File: config.mk
export PLATFORM = ihp-sg13g2
export DESIGN_NAME = vec_result_serializer_flat
export DESIGN_NICKNAME = d
export VERILOG_FILES = /design/src/rtl/vec_result_serializer_if.sv /design/src/rtl/vec_result_serializer.sv /design/src/flat_wrapper.sv
export SDC_FILE = /design/constraint.sdc
export NUM_CORES = 1
export LEC_CHECK = 0
export BUFFER_PORTS_ARGS = -buffer_cell sg13g2_buf_2
export CAP_MARGIN = 30
export CORE_ASPECT_RATIO = 0.8
export CORE_UTILIZATION = 40
export DETAILED_ROUTE_END_ITERATION = 10
export PLACE_DENSITY = 0.66
export SETUP_SLACK_MARGIN = 0.05
export SYNTH_ARGS = -nofsm -noshare
export SYNTH_HDL_FRONTEND = slang
export SYNTH_SLANG_ARGS = --single-unit
File: constraint.sdc
create_clock -name clk -period 1.6 [get_ports clk]
set_clock_uncertainty 0.15 [all_clocks]
set_input_delay 0.48 -clock clk [delete_from_list [all_inputs] [get_ports clk]]
set_output_delay 0.48 -clock clk [all_outputs]
set_load 0.1 [all_outputs]
File: src/rtl/vec_result_serializer_if.sv
// vec_result_serializer_if: vector-in / element-out handshake bundle for vec_result_serializer
`ifndef I_WIDTH
`define I_WIDTH 32
`endif
`ifndef VECTOR
`define VECTOR 4
`endif
interface vec_result_serializer_if #(
  parameter int I_WIDTH = `I_WIDTH,
  parameter int VECTOR  = `VECTOR
);
  localparam int IW = VECTOR > 1 ? $clog2(VECTOR) : 1;
  logic               vec_valid;
  logic               vec_ready;
  logic [I_WIDTH-1:0] vec_in [VECTOR];
  logic               elem_valid;
  logic               elem_ready;
  logic [I_WIDTH-1:0] elem_data;
  logic [IW-1:0]      elem_idx;
  logic               elem_last;
  modport master (
    output vec_valid, vec_in, elem_ready,
    input  vec_ready, elem_valid, elem_data, elem_idx, elem_last
  );
  modport slave (
    input  vec_valid, vec_in, elem_ready,
    output vec_ready, elem_valid, elem_data, elem_idx, elem_last
  );
endinterface

File: src/rtl/vec_result_serializer.sv
// vec_result_serializer: captures a VECTOR-lane result and streams it out one element per beat, lane 0 first
module vec_result_serializer #(
  parameter int I_WIDTH = `I_WIDTH,
  parameter int VECTOR  = `VECTOR
) (
  input  logic                    clk,
  input  logic                    rst_n,
  vec_result_serializer_if.slave  s,
  output logic                    busy,
  output logic [15:0]             vec_done_cnt
);
  localparam int IW = VECTOR > 1 ? $clog2(VECTOR) : 1;
  typedef enum logic {IDLE, DRAIN} state_t;
  state_t             state, next_state;
  logic [I_WIDTH-1:0] lanes [VECTOR];
  logic [IW-1:0]      idx;
  logic               last_lane, vec_hs, elem_hs;
  always_ff @(posedge clk or negedge rst_n)
    if (!rst_n) state <= IDLE;
    else state <= next_state;
  // a vector handshake in DRAIN only happens alongside the last element, so it always lands in DRAIN
  always_comb begin
    vec_hs     = s.vec_valid && s.vec_ready;
    elem_hs    = s.elem_valid && s.elem_ready;
    next_state = vec_hs ? DRAIN : (elem_hs && s.elem_last) ? IDLE : state;
  end
  always_comb begin
    last_lane    = idx == IW'(VECTOR - 1);
    s.elem_valid = state == DRAIN;
    s.elem_last  = s.elem_valid && last_lane;
    s.elem_data  = s.elem_valid ? lanes[idx] : '0;
    s.elem_idx   = s.elem_valid ? idx : '0;
    s.vec_ready  = rst_n && (!s.elem_valid || (s.elem_ready && s.elem_last));
    busy         = s.elem_valid;
  end
  always_ff @(posedge clk or negedge rst_n)
    if (!rst_n) begin
      lanes        <= '{default: '0};
      idx          <= '0;
      vec_done_cnt <= '0;
    end else begin
      if (vec_hs) lanes <= s.vec_in;
      idx <= (vec_hs || (elem_hs && last_lane)) ? '0 : elem_hs ? idx + 1'b1 : idx;
      if (elem_hs && last_lane) vec_done_cnt <= vec_done_cnt + 16'd1;
    end
endmodule
File: src/flat_wrapper.sv
// flat-port wrapper written by rule: the top's interface ports become plain ports
module vec_result_serializer_flat 
#(
  parameter int I_WIDTH = `I_WIDTH,
  parameter int VECTOR  = `VECTOR
)
  (clk, rst_n, busy, vec_done_cnt, s_vec_valid, s_vec_in, s_elem_ready, s_vec_ready, s_elem_valid, s_elem_data, s_elem_idx, s_elem_last);
  vec_result_serializer_if #(.I_WIDTH(I_WIDTH), .VECTOR(VECTOR)) s_i ();
  input  logic clk;
  input  logic rst_n;
  output logic busy;
  output logic [15:0] vec_done_cnt;
  input wire logic [$bits(s_i.vec_valid)-1:0] s_vec_valid;
  input wire logic [$bits(s_i.vec_in)-1:0] s_vec_in;
  input wire logic [$bits(s_i.elem_ready)-1:0] s_elem_ready;
  output wire logic [$bits(s_i.vec_ready)-1:0] s_vec_ready;
  output wire logic [$bits(s_i.elem_valid)-1:0] s_elem_valid;
  output wire logic [$bits(s_i.elem_data)-1:0] s_elem_data;
  output wire logic [$bits(s_i.elem_idx)-1:0] s_elem_idx;
  output wire logic [$bits(s_i.elem_last)-1:0] s_elem_last;
  assign s_i.vec_valid = s_vec_valid;
  assign s_i.vec_in = {>>{s_vec_in}};
  assign s_i.elem_ready = s_elem_ready;
  assign s_vec_ready = s_i.vec_ready;
  assign s_elem_valid = s_i.elem_valid;
  assign s_elem_data = s_i.elem_data;
  assign s_elem_idx = s_i.elem_idx;
  assign s_elem_last = s_i.elem_last;
  vec_result_serializer #(.I_WIDTH(I_WIDTH), .VECTOR(VECTOR)) u_core (.clk(clk), .rst_n(rst_n), .s(s_i), .busy(busy), .vec_done_cnt(vec_done_cnt));
endmodule
**Yosys cells after proc, flatten, opt, wreduce, memory -nomap -nowiden**

Index checks and enable logic that the tools add are counted.

- Add/subtract/negate cells: 2
- Magnitude comparators: 1
- Equality and inequality tests: 1
- Mux-type cells: 9
- Bitwise logic cells: 1
- Reduce and logical (&&, ||, !) cells: 12

Operators by type and width:

| operator | number |
|---|---|
| 2-to-1 mux 32 bit | 3 |
| binary-select mux 32 bit (select 2 bit) | 1 |
| adder 16 x 1 -> 16 bit, second input constant | 1 |
| logical AND 1 bit | 7 |
| 2-to-1 mux 2 bit | 3 |
| nonzero test 2 bit | 2 |
| >= comparator 3 bit, second input constant | 1 |
| inverter 2 -> 3 bit | 1 |
| adder 2 x 1 -> 2 bit, second input constant | 1 |
| == test 2 bit, second input constant | 1 |
| logical OR 1 bit | 2 |
| 2-to-1 mux 1 bit | 2 |
| zero test 1 bit | 1 |

- Bits in registers: 147
- Input bits: 132
- Output and inout bits: 54
- Logic and storage cells: 33

**Depth between registers and ports, before layout**

- Depth after elaboration: 8
- Depth in mapped cells: 8

**Worst setup path before layout**

OpenSTA, ideal clock, no wires.

- Path kind: register to output
- Start: register u_core.state, in the netlist u_core.busy
- End: output s_elem_last
- Arrival: 1.548 ns
- Required time: 0.970 ns
- Path slack: -0.578 ns
- Cell stages (with the launch flop): 5
- Path buffers: 2
- Cells stage by stage: dfrbpq_1 -> buf_8 -> and2_1 -> buf_1 -> and2_1

- Longest elaborated chain between the ends: 1

Ends and longest elaborated chain:

| what | line | source |
|---|---|---|
| start, declared | vec_result_serializer.sv:14 | `state_t state, next_state;` |
| start signal, assigned | vec_result_serializer.sv:20 | `else state <= next_state;` |
| logical AND 1 bit | vec_result_serializer.sv:30 | `s.elem_last = s.elem_valid && last_lane;` |
| end, declared | flat_wrapper.sv:20 | `output wire logic [$bits(s_i.elem_last)-1:0] s_elem_last;` |

Every way passes these cells.

**Final worst setup path**

- Start: register u_core.idx[0]
- End: output s_elem_data[24]

- Longest elaborated chain between the ends: 5

Ends and longest elaborated chain:

| what | line | source |
|---|---|---|
| start, declared | vec_result_serializer.sv:16 | `logic [IW-1:0] idx;` |
| start signal, assigned | vec_result_serializer.sv:43 | `idx <= (vec_hs \|\| (elem_hs && last_lane)) ? '0 : elem_hs ? idx + 1'b1 : idx;` |
| inverter 2 -> 3 bit (implied by the code) | vec_result_serializer.sv:31 | `s.elem_data = s.elem_valid ? lanes[idx] : '0;` |
| binary-select mux 32 bit (select 2 bit) | vec_result_serializer.sv:31 |  |
| 2-to-1 mux 32 bit (implied by the code) (2 in a row) | vec_result_serializer.sv:31 |  |
| 2-to-1 mux 32 bit | vec_result_serializer.sv:31 |  |
| end, declared | flat_wrapper.sv:18 | `output wire logic [$bits(s_i.elem_data)-1:0] s_elem_data;` |

Every way passes these cells. The select of a mux whose other input is x is not followed.

==> summary.md <==
| Metric | Value |
|---|---|
| Relative slew margins | 0.9059 |
| Final Setup Violations | 35 |
| Initial antenna violation count | 0 |
| Critical Path End Type | output port |
| CTS H-tree depth | 5 |
| Seq/Total Area, Yosys | 0.6029 |
| Violated checks | max-fanout violations, negative setup slack |
| CTS Hold Bufs | 0 |
| Worst reg-to-reg path cell count | 11 |
| Core area | between 20,000 and 30,000 sq um |
| Share of cells above drive strength 1 | 0.4556 |
| Critical path class | flip-flop to output port |
| Metal4 wire length | ~120 um |
| Final worst slack | -0.2723 ns |
| TritonCTS clock tree | built |
| Critical Path RT | 0.97 ns |
| DR WL/cell | around 35 um |
| Pins over their slew limit | 0 |
| Initial drt markers | 160 |
| Gr usage total | 0.07925 |
| Worst slack, placed | -0.2590 ns |
| Area of the die | 43,260 sq um |
| Worst ir drop on vdd | about 26 mV |
| Port Buffers | 185 |
| Syn. warnings | 1 |
| IO Pins | 186 |
| Synth Cell Area | 11,940 sq um |
| Routed Metal2 length | 13,620 um |
| HPWL Detailed | 20,040 um |
| Final hold viol count | 0 |
| Routed WL | around 26,000 um |
| Post-layout minimum cycle time | 1.872 ns |
| Critical Path AT | roughly 1.2 ns |
| Clk sinks | between 100 and 150 |
| CP bufs+invs | 3 |
| Clock latency on the worst-skew pair | roughly 0.37 ns |
| Tap cells | 0 |
| Via count | approximately 4,300 |
| Register area | 7207 sq um |
| Die W | 228.2 um |
| Min-Delay Path Depth | 1 |
| ANT cells | 0 |
| GRT Residual Overflow | 0 |
| Worst-path maximum fanout | 5 |
| Area of the multi-input gates | about 4500 sq um |
| Fillers | 1,302 |
| CTS Buf Count | around 50 |
| Number of library cell types mapped by synthesis | 16 |
| GP Congestion | 0.5532 |
| Commonest non-fill, non-tap cells in the layout | buf_2, dfrbpq_1, mux2_1, buf_16, buf_8 |
| Pin count of the biggest net entering global routing | 17 |
| Most common cell after layout, fill and taps aside | buf_2 |
| Number of max-cap violations | 0 |
| RSZ-0062 raised after global routing | true |
| Pwr dens | 1235 nW/um^2 |
| Syn_area_per_cell | 28.30 sq um |
| CTS clock-pin slew for the worst setup and hold paths | 0.03 ns |
| Worst hold-check path type | flip-flop to flip-flop |
| Reg2Reg Setup Slack | 0.11 ns |
| Outcome | finished with violations |
| Vias in the first global route | 5,102 |
| Period utilization | 1.170 |
| DR pass1 iterations | 4 |
| Initial Util | 0.4104 |
| Syn Nets | 554 |
| Seq cells post-synth | 147 |
| Rows | 40 |
| Die Y | 189.6 um |
| Clk buf depth | 3 |
| Core Util, Final | 0.6269 |
| DRC errors left | 0 |
| # nets final | just under 900 |
| R2R Path End | u_core.lanes[51]$_DFFE_PN0P_ |
| Worst Setup Start Kind | flip-flop |
| Root Driver | buf_8 |
| End of the worst hold path | u_core.vec_done_cnt[15]$_DFFE_PN0P_ |
| Max Fclk | ~530 MHz |
| First-pass GRT wire length | 38,610 um |
| Max-fanout violation count | 1 |
| Metal3 wire len | 12,130 um |
| Overall power | 22,530 uW |
| CP delay by family, top | buffers and inverters |
| Leak Pwr | 0.9030 uW |
| Vias per cell | 5.800 |
| Remaining antenna violation count | 0 |
| Largest stage delay, worst path | 0.24 ns |
| Worst slew pin tran | 0.2360 ns |
| Critical R2R Launch | u_core.idx[1]$_DFFE_PN0P_ |
| Worst-path cell chain | buf_8 > buf_2 > mux4_1 > and2_2 > buf_16 |
| Min-delay src | u_core.vec_done_cnt[15]$_DFFE_PN0P_ |
| Slowest CP cell | mux4_1 |
| Cells after synthesis | 422 |
| Area delta synth->final | 52.76% |
[synth_stat cells]
library cell / count / area [sq um]
a21o_1: 1 / 12.70
and2_1: 38 / 344.7
and3_1: 4 / 50.80
buf_1: 9 / 65.32
buf_2: 17 / 154.2
buf_8: 4 / 94.35
dfrbpq_1: 147 / 7201
mux2_1: 128 / 2322
mux4_1: 32 / 1219
nand2_1: 7 / 50.80
nand3_1: 7 / 63.50
nand4_1: 6 / 65.32
nor2_1: 3 / 21.77
nor3_2: 1 / 16.33
xnor2_1: 14 / 203.2
xor2_1: 4 / 58.06
[per-layer routing]
| metal | global-route usage | part of all wire | up-vias |
|---|---|---|---|
| Metal5 | 0 | 0 | - |
| Metal4 | 0.0001004 | 0.0044 | 0 |
| Metal3 | 0.1373 | 0.47 | 20 |
| Metal2 | 0.1834 | 0.53 | 1959 |
| Metal1 | - | - | 2336 |
[worst reg2reg max path, stage delays in order, from the launching register on]
cell and delay (ns):
dfrbpq_2 0.20, buf_8 0.09, buf_8 0.07, nand3_1 0.09, nand2_2 0.05, buf_1 0.07, and3_2 0.15, buf_8 0.10
buf_8 0.08, buf_16 0.08, buf_16 0.08, mux2_1 0.15
[metrics by stage]
| step | cell area, sq um | setup TNS [ns] | instances | hold WS [ns] |
|---|---|---|---|---|
| after global routing | 18250 | -10.40 | 744 | 0.1211 |
| after global placement | 15900 | -1.333 | 663 | 0.1230 |
| final | 18250 | -7.917 | 744 | 0.1384 |
| after CTS | 17800 | -9.086 | 735 | 0.1324 |
| after detailed placement | 15900 | -3.846 | 664 | 0.1306 |
| after floorplan | 12040 | 0 | 422 | 0.1485 |
[repair_timing]
item,4_1_cts,5_1_grt
pin swaps,6,1
endpoints found under the setup margin,46,47
setup buffers,9,9
resized for setup,26,31
[state kept, by name, summed over array words and instances (netlist names)]
name / count
u_core.busy: 1
u_core.idx: 2
u_core.lanes: 128
u_core.vec_done_cnt: 16
[worst max path at each step]
stage                                                to                 startpoint  depth (start not counted)  slack (ns)
after global placement    u_core.lanes[101]$_DFFE_PN0P_               s_elem_ready                          7       -0.04
after CTS                               s_elem_data[16]  u_core.idx[0]$_DFFE_PN0P_                          5       -0.29
after global routing                    s_elem_data[16]  u_core.idx[0]$_DFFE_PN0P_                          5       -0.33
final                                   s_elem_data[24]  u_core.idx[0]$_DFFE_PN0P_                          5       -0.27
after detailed placement   u_core.lanes[42]$_DFFE_PN0P_               s_elem_ready                          9       -0.26
after floorplan                             s_elem_last    u_core.busy$_DFFE_PN0P_                          4        0.03
[layout make-up]
cell class | count | share of cell area
flip-flops and latches | 147 | 0.3950
repair buffers | 290 | 0.2722
multi-input cells | 245 | 0.2465
clock buffers | 49 | 0.08244
clock inverters | 13 | 0.003878
[cell families after synthesis]
family / Yosys count / share of synthesized area
buffers and inverters: 30 / 0.02628
muxes: 160 / 0.2965
DFF: 147 / 0.6029
and+or+nand+nor: 66 / 0.05134
AOI/OAI and AO/OA: 1 / 0.001063
xor gates and xnor gates: 18 / 0.02187
[power breakdown]
part	internal, uW	switching, uW
sequential	7280	615
combinational	5830	4550
clock	2980	1280
total	16100	6440
(Power assumes the default switching activity.)
